**config.mk**
```make
export PLATFORM = ihp-sg13g2
export DESIGN_NAME = div_monitor_flat
export DESIGN_NICKNAME = d
export VERILOG_FILES = /design/src/rtl/div_monitor_pkg.sv /design/src/rtl/div_monitor_if.sv /design/src/rtl/div_monitor_sync_edge_detect.sv /design/src/rtl/div_monitor.sv /design/src/flat_wrapper.sv
export SDC_FILE = /design/constraint.sdc
export NUM_CORES = 1
export LEC_CHECK = 0
export ABC_CLOCK_PERIOD_IN_PS = 1900
export BUFFER_PORTS_ARGS = -buffer_cell sg13g2_buf_2
export CAP_MARGIN = 30
export CELL_PAD_IN_SITES_DETAIL_PLACEMENT = 1
export CELL_PAD_IN_SITES_GLOBAL_PLACEMENT = 1
export CORE_MARGIN = 20
export CORE_UTILIZATION = 50
export CTS_CLUSTER_DIAMETER = 50
export DETAILED_ROUTE_END_ITERATION = 10
export PLACE_DENSITY = 0.84
export RECOVER_POWER = 50
export SLEW_MARGIN = 20
export SYNTH_ARGS = -nofsm -noshare
export SYNTH_HDL_FRONTEND = slang
export SYNTH_SLANG_ARGS = --single-unit
export TNS_END_PERCENT = 50
```
**constraint.sdc**
```tcl
create_clock -name clk -period 1.9 [get_ports clk]
set_clock_uncertainty 0.1 [all_clocks]
set_input_delay 0.19 -clock clk [delete_from_list [all_inputs] [get_ports clk]]
set_output_delay 0.19 -clock clk [all_outputs]
set_load 0.05 [all_outputs]
```
**src/rtl/div_monitor_pkg.sv**
```systemverilog
// Shared types and constants for the divided-clock monitor.
// The state encodings are fixed so they can be matched against logic-analyser captures.
package div_monitor_pkg;

    typedef enum logic [1:0] {
        IDLE    = 2'd0,
        MEASURE = 2'd1,
        LOCKED  = 2'd2
    } state_e;

    localparam int MATCH_W = 4;

endpackage

```
**src/rtl/div_monitor_if.sv**
```systemverilog
// Bundle carrying the waveform under test and the monitor's status outputs.
// master drives the waveform and observes the status; slave is the monitor itself.
interface div_monitor_if #(
    parameter int WIDTH = 8
);
    logic             sig_in;
    logic             rise_pulse;
    logic             fall_pulse;
    logic             period_valid;
    logic [WIDTH-1:0] half_period;
    logic             locked;
    logic             overflow;

    modport master (
        output sig_in,
        input  rise_pulse, fall_pulse, period_valid, half_period, locked, overflow
    );

    modport slave (
        input  sig_in,
        output rise_pulse, fall_pulse, period_valid, half_period, locked, overflow
    );
endinterface

```
**src/rtl/div_monitor_sync_edge_detect.sv**
```systemverilog
// Three-flop synchronizer for the asynchronous waveform with edge strobes
// decoded from the two settled stages, so the strobes depend on flops only.
module sync_edge_detect (
    input  logic clk,
    input  logic reset,
    input  logic d,
    output logic rise,
    output logic fall
);
    logic s1_q, s2_q, s3_q;

    always_ff @(posedge clk or posedge reset) begin
        if (reset) begin
            s1_q <= 1'b0;
            s2_q <= 1'b0;
            s3_q <= 1'b0;
        end else begin
            s1_q <= d;
            s2_q <= s1_q;
            s3_q <= s2_q;
        end
    end

    assign rise = s2_q & ~s3_q;
    assign fall = ~s2_q & s3_q;
endmodule

```
**src/rtl/div_monitor.sv**
```systemverilog
// Measures the half-period of a synchronized divided clock and declares lock once
// LOCK_COUNT consecutive measurements equal EXPECT_HALF. EXPECT_HALF must be at least 2.
module div_monitor
    import div_monitor_pkg::*;
#(
    parameter int WIDTH       = 8,
    parameter int EXPECT_HALF = 7,
    parameter int LOCK_COUNT  = 3
) (
    input  logic         clk,
    input  logic         reset,
    div_monitor_if.slave mon
);
    localparam logic [WIDTH-1:0]   CNT_MAX = '1;
    localparam logic [WIDTH-1:0]   EXPECT  = WIDTH'(EXPECT_HALF);
    localparam logic [MATCH_W-1:0] LOCK_N  = MATCH_W'(LOCK_COUNT);

    logic rise, fall, edgeSeen;

    sync_edge_detect uSync (
        .clk   (clk),
        .reset (reset),
        .d     (mon.sig_in),
        .rise  (rise),
        .fall  (fall)
    );

    assign edgeSeen = rise | fall;

    state_e               state_q, state_d;
    logic [WIDTH-1:0]     cnt_q, cnt_d;
    logic [MATCH_W-1:0]   matchCnt_q, matchCnt_d;
    logic [WIDTH-1:0]     halfPeriod_q, halfPeriod_d;
    logic                 periodValid_q, periodValid_d;
    logic                 locked_q, locked_d;
    logic                 overflow_q, overflow_d;
    logic                 risePulse_q, fallPulse_q;

    always_ff @(posedge clk or posedge reset) begin
        if (reset) begin
            state_q       <= IDLE;
            cnt_q         <= '0;
            matchCnt_q    <= '0;
            halfPeriod_q  <= '0;
            periodValid_q <= 1'b0;
            locked_q      <= 1'b0;
            overflow_q    <= 1'b0;
            risePulse_q   <= 1'b0;
            fallPulse_q   <= 1'b0;
        end else begin
            state_q       <= state_d;
            cnt_q         <= cnt_d;
            matchCnt_q    <= matchCnt_d;
            halfPeriod_q  <= halfPeriod_d;
            periodValid_q <= periodValid_d;
            locked_q      <= locked_d;
            overflow_q    <= overflow_d;
            risePulse_q   <= rise;
            fallPulse_q   <= fall;
        end
    end

    // cnt restarts at 1 on an edge so that at the following edge it equals the distance.
    // An edge always beats saturation: a 2^WIDTH-1 distance is still a valid measurement.
    always_comb begin
        state_d       = state_q;
        cnt_d         = (cnt_q == CNT_MAX) ? cnt_q : cnt_q + WIDTH'(1);
        matchCnt_d    = matchCnt_q;
        halfPeriod_d  = halfPeriod_q;
        periodValid_d = 1'b0;
        locked_d      = locked_q;
        overflow_d    = overflow_q;

        if (edgeSeen) begin
            cnt_d = WIDTH'(1);
        end

        case (state_q)
            IDLE: begin
                if (edgeSeen) begin
                    state_d    = MEASURE;
                    overflow_d = 1'b0;
                end
            end
            MEASURE, LOCKED: begin
                if (edgeSeen) begin
                    periodValid_d = 1'b1;
                    halfPeriod_d  = cnt_q;
                    if (cnt_q != EXPECT) begin
                        matchCnt_d = '0;
                        locked_d   = 1'b0;
                        state_d    = MEASURE;
                    end else if (state_q == MEASURE) begin
                        if (matchCnt_q + MATCH_W'(1) >= LOCK_N) begin
                            matchCnt_d = LOCK_N;
                            locked_d   = 1'b1;
                            state_d    = LOCKED;
                        end else begin
                            matchCnt_d = matchCnt_q + MATCH_W'(1);
                        end
                    end
                end else if (cnt_q == CNT_MAX) begin
                    overflow_d = 1'b1;
                    locked_d   = 1'b0;
                    matchCnt_d = '0;
                    state_d    = IDLE;
                end
            end
            default: state_d = IDLE;
        endcase
    end

    assign mon.rise_pulse   = risePulse_q;
    assign mon.fall_pulse   = fallPulse_q;
    assign mon.period_valid = periodValid_q;
    assign mon.half_period  = halfPeriod_q;
    assign mon.locked       = locked_q;
    assign mon.overflow     = overflow_q;
endmodule
```
**src/flat_wrapper.sv**
```systemverilog
// flat-port wrapper written by rule: the top's interface ports become plain ports
module div_monitor_flat import div_monitor_pkg::*;
#(
    parameter int WIDTH       = 8,
    parameter int EXPECT_HALF = 7,
    parameter int LOCK_COUNT  = 3
)
  (clk, reset, mon_sig_in, mon_rise_pulse, mon_fall_pulse, mon_period_valid, mon_half_period, mon_locked, mon_overflow);
  div_monitor_if #(.WIDTH(WIDTH)) mon_i ();
  input  logic clk;
  input  logic reset;
  input wire logic [$bits(mon_i.sig_in)-1:0] mon_sig_in;
  output wire logic [$bits(mon_i.rise_pulse)-1:0] mon_rise_pulse;
  output wire logic [$bits(mon_i.fall_pulse)-1:0] mon_fall_pulse;
  output wire logic [$bits(mon_i.period_valid)-1:0] mon_period_valid;
  output wire logic [$bits(mon_i.half_period)-1:0] mon_half_period;
  output wire logic [$bits(mon_i.locked)-1:0] mon_locked;
  output wire logic [$bits(mon_i.overflow)-1:0] mon_overflow;
  assign mon_i.sig_in = mon_sig_in;
  assign mon_rise_pulse = mon_i.rise_pulse;
  assign mon_fall_pulse = mon_i.fall_pulse;
  assign mon_period_valid = mon_i.period_valid;
  assign mon_half_period = mon_i.half_period;
  assign mon_locked = mon_i.locked;
  assign mon_overflow = mon_i.overflow;
  div_monitor #(.WIDTH(WIDTH), .EXPECT_HALF(EXPECT_HALF), .LOCK_COUNT(LOCK_COUNT)) u_core (.clk(clk), .reset(reset), .mon(mon_i));
endmodule
```
### After elaboration in Yosys (flattened, before gate mapping)

Index checks and enable logic that the tools add are counted.
Widths: inputs -> output; s select.

| storage, ports and cells | value |
|---|---|
| register bits after elaboration | 30 |
| input port bits | 3 |
| output and inout port bits | 13 |

| operators by class | value |
|---|---|
| add/subtract/negate cells | 2 |
| $lt $le $gt $ge | 1 |
| eq/ne operators | 13 |
| multiplexer cells | 25 |
| bitwise gates (word level) | 5 |
| reduce and logical (&&, ||, !) cells | 9 |

Operator list:

| kind | number |
|---|---|
| $mux 4 | 5 |
| $mux 8 | 2 |
| $mux 2 | 6 |
| $reduce_and 4->1 | 3 |
| $mux 1 | 10 |
| $add 8x1->8 const B | 1 |
| $eq 8x8->1 const B | 1 |
| $ne 4x4->1 const B | 2 |
| $ne 8x3->1 const B | 1 |
| $ne 2x1->1 const B | 3 |
| $ne 3x3->1 const B | 2 |
| $add 4x1->4 const B | 1 |
| $ge 4x2->1 const B | 1 |
| $pmux 2 s2 | 1 |
| $reduce_bool 2->1 | 2 |
| $ne 3x1->1 const B | 1 |
| $reduce_and 3->1 | 1 |
| $and 1x1->1 | 2 |
| $eq 2x1->1 const B | 1 |
| $eq 2x2->1 const B | 1 |
| $logic_not 2->1 | 1 |
| $ne 2x2->1 const B | 1 |
| $not 1->1 | 2 |
| $pmux 1 s2 | 1 |
| other kinds (3) | 3 |

### Depth between registers and ports, before layout

Gate-level depths: netlist of the first run.

| depth | value |
|---|---|
| depth in word-level cells | 7 |
| depth in mapped cells | 5 |

### Modules after synthesis

From an unflattened synthesis of the first run, not the netlist that was laid out.

| second synthesis, totals | value |
|---|---|
| cell total of the unflattened synthesis | 112 |
| area total of the unflattened synthesis | 2,200.8 sq um |

Modules (own cells, without submodules):

| module | instances | cells each | area each (sq um) | sequential area each (sq um) |
|---|---|---|---|---|
| div_monitor | 1 | 106 | 2,030.3 | 1,224.7 |
| sync_edge_detect | 1 | 6 | 170.6 | 147.0 |

### Worst setup path before layout of the first run

OpenSTA, ideal clock, no wires.

| timing | value |
|---|---|
| path type | register to register |
| from | register u_core.cnt_q[5] |
| to | register u_core.locked_q, in the netlist u_core.mon.locked |
| library setup time | 0.124 ns |
| data arrival time | 0.796 ns |
| path slack | 0.880 ns |
| cell stages (with the launch flop) | 6 |
| period minus slack after synthesis | 1.020 ns |
| path through | dfrbpq_1 > buf_8 > or2_1 > nor4_2 > nand4_1 > nand4_1 |

| between the ends | value |
|---|---|
| cells in the longest elaborated chain, start to end | 3 |

RTL lines:

| element | line | text |
|---|---|---|
| from (decl) | div_monitor.sv:31 | `logic [WIDTH-1:0] cnt_q, cnt_d;` |
| from (signal assigned) | div_monitor.sv:52 | `cnt_q <= cnt_d;` |
| $ne 8x3->1 / $eq 8x8->1 (equally long branches) | div_monitor.sv:89, div_monitor.sv:102 |  |
| $ne 3x3->1 (no source line), or another cell as far along | n/a |  |
| $reduce_and 4->1 (no source line) / $mux 1 (equally long branches) | n/a |  |
| to (signal assigned) | div_monitor.sv:56 | `locked_q <= locked_d;` |
| to (decl) | div_monitor.sv:35 | `logic locked_q, locked_d;` |

Several ways; a longest one is shown, not always the timed one.
A chain may end at the register's enable or synchronous reset.

### Worst setup path in the final report of the first run

Ends and elaborated chain as after synthesis.

==> results of run 1 <==
## Yosys cell counts, drive strengths merged, types with 2 or more instances
master / number / area share
nand4: 8 / 0.037
and3: 2 / 0.011
mux2: 9 / 0.071
inv: 8 / 0.019
nand3: 6 / 0.023
and4: 5 / 0.032
nor2: 7 / 0.022
nor3: 2 / 0.0077
buf: 5 / 0.026
nand2: 4 / 0.012
nor2b: 3 / 0.012
xnor2: 2 / 0.012
o21ai: 8 / 0.031
and2: 4 / 0.015
dfrbpq: 28 / 0.58
or2: 3 / 0.012
nand2b: 2 / 0.0077
a21oi: 10 / 0.039
## layer usage
layer / up-vias / share of wire
Metal1: 499 / -
Metal4: 0 / 0.014
Metal5: - / 0
Metal3: 15 / 0.42
Metal2: 452 / 0.56
## worst register-to-register path, stage delays in order (launching register included)
cell and delay (ns):
dfrbpq_1 0.22, buf_1 0.14, or2_1 0.14, nor4_2 0.27
nand4_1 0.25, nand4_1 0.10
## cell type report
class,instances,area [sq um]
multi-input combinational,79,873
sequential,28,1370
fill,281,1840
clock buffer,5,45.4
timing repair buffer,24,209
inverter,8,43.5
## report_power, final
group	switching, mW	total, mW	internal [mW]
combinational	0.0772	0.121	0.0434
clock	0.112	0.165	0.0531
sequential	0.0238	0.858	0.834
total	0.213	1.14	0.930
## kinds of logic (layout without fill, tap and decap cells)
| kind of cell | count (synthesis) | in the layout | share of synthesized area |
|---|---|---|---|
| flops | 28 | 28 | 0.584 |
| mux | 9 | 9 | 0.0710 |
| buf+inv | 13 | 37 | 0.0448 |
| compound gates | 20 | 20 | 0.0803 |
| simple gates | 47 | 47 | 0.202 |
| xor+xnor | 3 | 3 | 0.0185 |
## how the worst max path moves through the flow
stage	end	start	slack [ns]	depth (start not counted)
global placement	u_core.mon.locked$_DFFE_PP0P_	u_core.cnt_q[5]$_DFFE_PP0P_	0.67	5
floorplan	u_core.mon.locked$_DFFE_PP0P_	u_core.cnt_q[5]$_DFFE_PP0P_	0.88	5
global route	u_core.mon.locked$_DFFE_PP0P_	u_core.cnt_q[5]$_DFFE_PP0P_	0.46	5
CTS	u_core.mon.locked$_DFFE_PP0P_	u_core.cnt_q[5]$_DFFE_PP0P_	0.56	5
finish	u_core.mon.locked$_DFFE_PP0P_	u_core.cnt_q[5]$_DFFE_PP0P_	0.56	5
detailed placement	u_core.state_q[1]$_DFFE_PP0P_	u_core.cnt_q[5]$_DFFE_PP0P_	0.61	5
## registers in the layout (all words and copies together), names as in the netlist, 2 cells and up
| signal | flops |
|---|---|
| u_core.cnt_q | 8 |
| u_core.matchCnt_q | 2 |
| u_core.state_q | 2 |
| u_core.mon.half_period | 8 |
## cell usage in the layout, fill, tap and decap left out, drive strengths merged
cell	instances
a21oi	10
a221oi	1
a22oi	1
and2	4
and3	2
and4	5
buf	28
dfrbpq	28
dlygate4sd3	1
inv	8
mux2	9
nand2	4
nand2b	2
nand3	6
nand4	8
nor2	7
nor2b	3
nor3	2
nor4	1
o21ai	8
or2	3
xnor2	2
xor2	1
==> out/metrics.csv, run 1 <==
metric,value,unit
end_kind,register,
finalMaxSlewViolations,0,
cp_data_arrival_time,1.33,ns
holdCritStartpoint,u_core.uSync.s1_q$_DFF_PP0_,
layout-drive-gt1-share,0.174,
use_metal3,0.0744,
final_util,0.580,
fp.coreArea,0.00438,sq mm
critical_path.slowest_cell,nor4_2,
grt_max_degree,9,
hold_path.class,reg -> reg,
rows,17,
hpwl,3120,microns
grt_pass1_vias,1033,
syn_area,0.00235,sq mm
grt_overflow_total,0,
cp_num_buf_inv,1,
hold_end,u_core.uSync.s2_q$_DFF_PP0_,
drv_fanout,0,
dpl.cell_count,138,
period_share,0.707,
final_area,0.00254,sq mm
wl_metal2,2290,microns
p_leak,113,nW
dr_wl_metal3,1720,microns
vias_per_cell,6.71,
wl,4070,microns
cts_resized,0,
htreeDepth,2,
drc,0,
groute.layer.metal4.usage,0,
cp_top_family,simple AND/OR/NAND/NOR gates,
synth_cell_types,28,
die_w,109,microns
fin_setup_tns,0,ns
max_freq,744,MHz
nets,149,
clk-insertion-delay-late,0.21,ns
place_area,0.00248,sq mm
cts_tree,built,
place_ws,0.608,ns
r2r_cells,5,
cp.required,1.89,ns
status,"complete, no violations",
place_congestion,0.487,
worst_slack,0.556,ns
grt_busiest_layer,Metal2,
dieArea,0.0118,sq mm
clk_path_buf_depth,2,
crit_fanout,7,
setup_viol,0,
drt_first_pass_iters,4,
grt_usage,0.0502,
wl_metal4,58,microns
drt_iter0_drc,73,
hold_depth,0,
synth-seq-cells,28,
r2r-start,u_core.cnt_q[5]$_DFFE_PP0P_,
taps,0,
avgSynthCellArea,19.6,sq um
max_stage_delay,0.27,ns
cts_made_buffers,5,
antenna_cells,0,
relSlewSlack,0.890,
ant_nets,0,
synthFlopType,dfrbpq_1,
seq_area_frac_synth,0.584,
cts_root_buf,buf_2,
post-cts-setup-buffers,0,
areaGrowthSynthToFinish,8.19,%
antenna_found_initial,0,
total_power,1.14,mW
portBuffers,15,
start_util,0.536,
vias,966,
ctsHoldBuffers,1,
cpMostUsedCell,nand4_1,
gr-usage-metal2,0.134,
post-route-min-period,1.34,ns
r2r_setup_slack,0.56,ns
hold_slack,0.108,ns
num_io_pins,16,
cp-start-kind,register,
syn-num-nets,123,
crit_type,reg -> reg,
ir_drop,2.45,mV
syn_inst,120,
tightest_slew,0.275,ns
wl_per_cell,28.2,microns
finalHoldViolations,0,
yosysWarnings,1,
p_per_area,450,mW/mm^2
r2r_end,u_core.mon.locked$_DFFE_PP0P_,
rsz0062_at_grt,false,
clk_pin_slew,0.08,ns
crit_path_cell_trace,"buf_1, or2_1, nor4_2, nand4_1, nand4_1",
finalNonFillerCells,144,
dieHeight,109,microns
drv_cap,0,
grt_pass1_wl,6590,microns
cts_sinks,28,
Power figures use the tool's default switching activity.
==> run 2: changes to the inputs <==
--- a/config.mk
+++ b/config.mk
@@ -5,16 +5,17 @@
 export SDC_FILE = /design/constraint.sdc
 export NUM_CORES = 1
 export LEC_CHECK = 0
-export ABC_CLOCK_PERIOD_IN_PS = 1900
+export ABC_AREA = 1
+export ABC_CLOCK_PERIOD_IN_PS = 1300
 export BUFFER_PORTS_ARGS = -buffer_cell sg13g2_buf_2
 export CAP_MARGIN = 30
 export CELL_PAD_IN_SITES_DETAIL_PLACEMENT = 1
 export CELL_PAD_IN_SITES_GLOBAL_PLACEMENT = 1
 export CORE_MARGIN = 20
-export CORE_UTILIZATION = 50
+export CORE_UTILIZATION = 45
 export CTS_CLUSTER_DIAMETER = 50
 export DETAILED_ROUTE_END_ITERATION = 10
-export PLACE_DENSITY = 0.84
+export PLACE_DENSITY = 0.78
 export RECOVER_POWER = 50
 export SLEW_MARGIN = 20
 export SYNTH_ARGS = -nofsm -noshare
==> constraint.sdc (replaced) <==
create_clock -name clk -period 1.3 [get_ports clk]
set_clock_uncertainty 0.1 [all_clocks]
set_input_delay 0.13 -clock clk [delete_from_list [all_inputs] [get_ports clk]]
set_output_delay 0.13 -clock clk [all_outputs]
set_load 0.05 [all_outputs]
==> run 2 against run 1 <==
Compared with the run above:
- via count decreased by 4.2%
- critical endpoint is now u_core.matchCnt_q[0]$_DFFE_PP0P_
- cell count increased by 12%
- global-route usage decreased by 0.69 points
- highest routed layer unchanged
==> out/metrics.csv, run 2 <==
metric,value,unit,change
status,"complete, no violations",,
fin_setup_tns,0,ns,unchanged
drt_iter0_drc,58,,-21%
r2r-start,u_core.cnt_q[0]$_DFFE_PP0P_,,
drc,0,,unchanged
htreeDepth,2,,unchanged
max_freq,784,MHz,+5.3%
ant_nets,0,,unchanged
yosysWarnings,1,,unchanged
synth_area_leaders,"dfrbpq_1, nand2_1, a21oi_1",,
r2r_setup_slack,0.02,ns,-0.53 ns
drv_fanout,0,,unchanged
crit_path_start,u_core.cnt_q[0]$_DFFE_PP0P_,,
critical_path.slowest_cell,dfrbpq_1,,
drv_cap,0,,unchanged
yosysMostFrequentCell,dfrbpq_1,,
dieArea,0.0120,sq mm,+2.1%
drt_first_pass_iters,3,,-1
cts_made_buffers,5,,unchanged
synthTopCellsByCount,"dfrbpq_1, nand2_1, inv_1, a21oi_1, nor2_1",,
post-route-min-period,1.28,ns,-0.0682 ns
avgSynthCellArea,17.5,sq um,-11%
crit_type,reg -> reg,,
yosysTopAreaCellShare,0.627,,+0.0436
taps,0,,unchanged
period_share,0.981,,+0.274
areaGrowthSynthToFinish,14.2,%,
p_leak,114,nW,+1.4%
cp-start-kind,register,,
hold_path.class,reg -> reg,,
cts_tree,built,,
wl_metal2,2170,microns,-5.5%
cp_data_arrival_time,1.24,ns,-0.09 ns
rsz0062_at_grt,true,,
wl,3660,microns,-10%
relSlewSlack,0.911,,+0.0206
finalMaxSlewViolations,0,,unchanged
nets,166,,+11%
portBuffers,15,,unchanged
grt_max_degree,9,,unchanged
max_stage_delay,0.20,ns,-0.07 ns
synth-seq-cells,28,,unchanged
cp.required,1.27,ns,-0.62 ns
cts_sinks,28,,unchanged
rows,17,,unchanged
endpoint,u_core.matchCnt_q[0]$_DFFE_PP0P_,,
dpl.cell_count,150,,+8.7%
crit_path_cell_trace,"nand3_1, nor3_2, nand4_1, buf_2, nand2_2, nand3_1, o21ai_1",,
hold_slack,0.109,ns,+0.00105 ns
total_power,2.22,mW,+94%
clk-insertion-delay-late,0.20,ns,about the same
seq_area_frac_synth,0.627,,+0.0436
syn_area,0.00219,sq mm,-6.9%
ir_drop,4.91,mV,+100%
finalHoldViolations,0,,unchanged
end_kind,register,,
antenna_cells,0,,unchanged
wl_metal4,26,microns,-55%
r2r_end,u_core.matchCnt_q[0]$_DFFE_PP0P_,,
grt_pass1_vias,930,,-10%
tightest_slew,0.223,ns,-0.0517 ns
clk_path_buf_depth,2,,unchanged
start_util,0.492,,-0.0442
die_w,110,microns,+1.1%
layout_commonest_cell,dfrbpq_1,,
synth_cell_types,19,,-32%
synth_largest_area_cell,dfrbpq_1,,
syn-num-nets,128,,+4.1%
fp.coreArea,0.00444,sq mm,+1.4%
num_io_pins,16,,unchanged
grt_pass1_wl,5840,microns,-11%
dieHeight,110,microns,+1.1%
grt_usage,0.0433,,-0.00687
clk_pin_slew,0.07,ns,about the same
r2r_cells,7,,+2
place_congestion,0.473,,-3.0%
hpwl,2820,microns,-9.5%
layout-drive-gt1-share,0.186,,+0.0127
setup_viol,0,,unchanged
finalNonFillerCells,161,,+12%
dr_wl_metal3,1470,microns,-14%
syn_inst,125,,+4.2%
crit_fanout,4,,-3
final_util,0.562,,-0.0183
antenna_found_initial,0,,unchanged
cts_root_buf,buf_2,,
synthFlopType,dfrbpq_1,,
grt_overflow_total,0,,unchanged
vias_per_cell,5.75,,-14%
wl_per_cell,22.7,microns,-19%
final_cell_mix,"dfrbpq_1, buf_2, nand2_1",,
vias,925,,-4.2%
p_per_area,888,mW/mm^2,+97%
cpMostUsedCell,nand3_1,,
==> run 2: per-stage QoR <==
step	setup WS [ns]	cell area (sq um)
final	0.0243	2500
after global routing	-0.0782	2500
after CTS	0.00168	2460
after detailed placement	0.0249	2390
after global placement	0.0990	2390
after floorplan	0.0443	2190
==> run 2: worst min path at each step <==
| stage | startpoint | endpoint | cells past startpoint |
|---|---|---|---|
| floorplan | mon_sig_in | u_core.uSync.s1_q$_DFF_PP0_ | 0 |
| global placement | u_core.uSync.s1_q$_DFF_PP0_ | u_core.uSync.s2_q$_DFF_PP0_ | 0 |
| detailed placement | u_core.uSync.s1_q$_DFF_PP0_ | u_core.uSync.s2_q$_DFF_PP0_ | 0 |
| CTS | u_core.uSync.s1_q$_DFF_PP0_ | u_core.uSync.s2_q$_DFF_PP0_ | 0 |
| global route | u_core.uSync.s1_q$_DFF_PP0_ | u_core.uSync.s2_q$_DFF_PP0_ | 0 |
| finish | u_core.uSync.s1_q$_DFF_PP0_ | u_core.uSync.s2_q$_DFF_PP0_ | 0 |
==> run 2: repair_timing <==
item / 4_1_cts / 5_1_grt
endpoints found under the setup margin: 1 / 11
resized for setup: 0 / 4
hold buffers: 1 / 0
setup buffers: 1 / 5
pin swaps: 2 / 6
endpoints found under the hold margin: 1 / 0
==> run 2: report_power, final <==
part | switching, mW | internal, mW
clock network | 0.158 | 0.0775
registers | 0.0563 | 1.36
logic | 0.394 | 0.167
==> run 2: final cells by class <==
| class | instances | area, sq um |
|---|---|---|
| flip-flops and latches | 28 | 1370 |
| inverters | 16 | 88.9 |
| clock buffers | 5 | 45.4 |
| repair buffers | 33 | 279 |
| multi-input cells | 79 | 709 |
| fillers | 314 | 1950 |
==> run 2: metal layers <==
metal,global-route usage,part of all wire
Metal5,0,0
Metal4,0,0.0071
Metal3,0.0608,0.40
Metal2,0.120,0.59
==> run 2: cell families after synthesis <==
family                    after synthesis  synth area share
and+or+nand+nor                        49             0.185
DFF                                    28             0.627
AOI/OAI and AO/OA                      26             0.110
buffers and inverters                  18            0.0498
xor gates and xnor gates                3            0.0199
muxes                                   1           0.00830
==> run 2: critical path, delay by kind of cell (launching register included) <==
family,cells,cell delay (ns)
compound gates,1,0.12
flops,1,0.20
buf+inv,1,0.13
simple gates,5,0.59
==> run 3: changes to the inputs <==
--- a/config.mk
+++ b/config.mk
@@ -11,7 +11,7 @@
 export CAP_MARGIN = 30
 export CELL_PAD_IN_SITES_DETAIL_PLACEMENT = 1
 export CELL_PAD_IN_SITES_GLOBAL_PLACEMENT = 1
-export CORE_MARGIN = 20
+export CORE_MARGIN = 24
 export CORE_UTILIZATION = 45
 export CTS_CLUSTER_DIAMETER = 50
 export DETAILED_ROUTE_END_ITERATION = 10
==> run 3 against run 2 <==
Compared with the run above:
- total power grew 3.6%
- utilization grew 0.67 points
- clock power grew 33%
- non-clock buffer count grew 3
- sequential share of layout area shrank 0.95 points
- flip-flop and latch count is the same
- critical endpoint is now u_core.matchCnt_q[1]$_DFFE_PP0P_
- largest cell class unchanged
- highest routed layer unchanged
==> out/metrics.csv, run 3 (synthesis results as in run 2) <==
metric,value,unit,change
place_area,0.00239,sq mm,unchanged
portBuffers,15,,unchanged
cp_data_arrival_time,1.22,ns,-0.02 ns
cp.required,1.26,ns,about the same
period_share,0.972,,-0.00880
hpwl,2730,microns,-3.5%
post-route-min-period,1.26,ns,-0.0114 ns
crit_type,reg -> reg,,
grt_max_degree,9,,unchanged
place_ws,-0.00360,ns,-0.0285 ns
cp-start-kind,register,,
worst_slack,0.0358,ns,+0.0114 ns
crit_fanout,6,,+2
tightest_slew,0.230,ns,+0.00723 ns
grt_usage,0.0381,,-0.00514
die_w,118,microns,+7.3%
drt_iter0_drc,55,,-5.2%
nets,169,,+1.8%
grt_pass1_wl,5780,microns,-0.99%
ir_drop,4.87,mV,-0.75%
cpMostUsedCell,nand3_1,,
max_stage_delay,0.20,ns,about the same
clk_path_buf_depth,2,,unchanged
antenna_found_initial,0,,unchanged
r2r_end,u_core.matchCnt_q[1]$_DFFE_PP0P_,,
final_cell_mix,"dfrbpq_1, nand2_1, buf_1, inv_1, buf_2",,
finalMaxSlewViolations,0,,unchanged
grt_pass1_vias,939,,+0.97%
fp.coreArea,0.00447,sq mm,+0.69%
clk_pin_slew,0.05,ns,-0.02 ns
drv_fanout,0,,unchanged
hold_path.class,reg -> reg,,
end_kind,register,,
holdCritStartpoint,u_core.uSync.s1_q$_DFF_PP0_,,
rows,17,,unchanged
grt_overflow_total,0,,unchanged
cp_top_family,simple AND/OR/NAND/NOR gates,,
drv_cap,0,,unchanged
clk-insertion-delay-late,0.20,ns,about the same
max_freq,791,MHz,+0.91%
drc,0,,unchanged
setup_viol,0,,unchanged
wl,3650,microns,-0.38%
wl_per_cell,22.2,microns,-2.2%
finalHoldViolations,0,,unchanged
cts_made_buffers,5,,unchanged
relSlewSlack,0.908,,-0.00288
dieArea,0.0139,sq mm,+15%
fin_setup_tns,0,ns,unchanged
status,"complete, no violations",,
p_per_area,902,mW/mm^2,+1.7%
place_congestion,0.500,,+5.7%
layout_commonest_cell,dfrbpq_1,,
start_util,0.489,,-0.00339
htreeDepth,2,,unchanged
vias_per_cell,5.66,,-1.5%
r2r-start,u_core.cnt_q[1]$_DFFE_PP0P_,,
areaGrowthSynthToFinish,16.3,%,
r2r_setup_slack,0.04,ns,about the same
hold_end,u_core.uSync.s2_q$_DFF_PP0_,,
critical_path.slowest_cell,dfrbpq_2,,
dieHeight,118,microns,+7.3%
num_io_pins,16,,unchanged
taps,0,,unchanged
dpl.cell_count,150,,unchanged
crit_path_cell_trace,"nand3_1, nor3_2, nand4_1, buf_2, nand2_2, nand3_1, o21ai_1",,
final_area,0.00254,sq mm,+1.9%
hold_depth,0,,unchanged
rsz0062_at_grt,true,,
cts_tree,built,,
vias,928,,+0.32%
total_power,2.30,mW,+3.6%
p_leak,116,nW,+1.9%
r2r_cells,7,,unchanged
cts_sinks,28,,unchanged
cp_num_buf_inv,1,,unchanged
cts_root_buf,buf_4,,
ant_nets,0,,unchanged
drt_first_pass_iters,3,,unchanged
finalNonFillerCells,164,,+1.9%
layout-drive-gt1-share,0.177,,-0.00951
antenna_cells,0,,unchanged
[run 3: cell count changes in the layout (fill, tap and decap cells not counted), sizes merged]
cell / delta
buf: +3
[run 3: area by class of cell]
cell class,instances,area [sq um]
inverters,16,87.1
fillers,298,1930
clock buffers,5,72.6
flip-flops and latches,28,1380
multi-input cells,79,709
repair buffers,36,299
[run 3: worst max-delay path by stage]
stage | start | end | slack [ns] | depth (start not counted)
6_report | u_core.cnt_q[1]$_DFFE_PP0P_ | u_core.matchCnt_q[1]$_DFFE_PP0P_ | 0.04 | 7
5_1_grt | u_core.cnt_q[1]$_DFFE_PP0P_ | u_core.matchCnt_q[1]$_DFFE_PP0P_ | -0.06 | 7
4_1_cts | u_core.cnt_q[0]$_DFFE_PP0P_ | u_core.matchCnt_q[1]$_DFFE_PP0P_ | 0.001 | 7
3_5_place_dp | u_core.cnt_q[0]$_DFFE_PP0P_ | u_core.matchCnt_q[1]$_DFFE_PP0P_ | -0.004 | 7
3_3_place_gp | u_core.cnt_q[0]$_DFFE_PP0P_ | u_core.state_q[0]$_DFFE_PP0P_ | 0.08 | 10
2_1_floorplan | u_core.cnt_q[0]$_DFFE_PP0P_ | u_core.matchCnt_q[0]$_DFFE_PP0P_ | 0.04 | 7
[run 3: metrics by stage]
| step | hold slack [ns] | utilization |
|---|---|---|
| 5_1_grt | 0.103 | 0.569 |
| 2_1_floorplan | 0.0622 | - |
| 3_5_place_dp | 0.0848 | 0.534 |
| 3_3_place_gp | 0.0845 | 0.534 |
| 6_report | 0.0965 | 0.569 |
| 4_1_cts | 0.0973 | 0.556 |
[run 3: layer usage]
layer | share of wire | wire (microns) | vias to the layer above | track usage
Metal1 | - | - | 505 | -
Metal2 | 0.58 | 2120 | 419 | 0.103
Metal3 | 0.42 | 1530 | 4 | 0.0553
Metal4 | 0.00082 | 3 | 0 | 0
Metal5 | 0 | 0 | - | 0
[run 3: where the power goes]
group	switching, mW	total, mW	internal, mW
Clock	0.170	0.313	0.142
Combinational	0.388	0.555	0.168
Sequential	0.0540	1.43	1.37
[run 3: what timing repair did]
item | CTS | global route
setup buffers | 1 | 7
setup endpoints to repair | 4 | 4
pin swaps | 1 | 4
endpoints found under the hold margin | 1 | 0
resized for setup | 1 | 3
hold buffers | 1 | 0
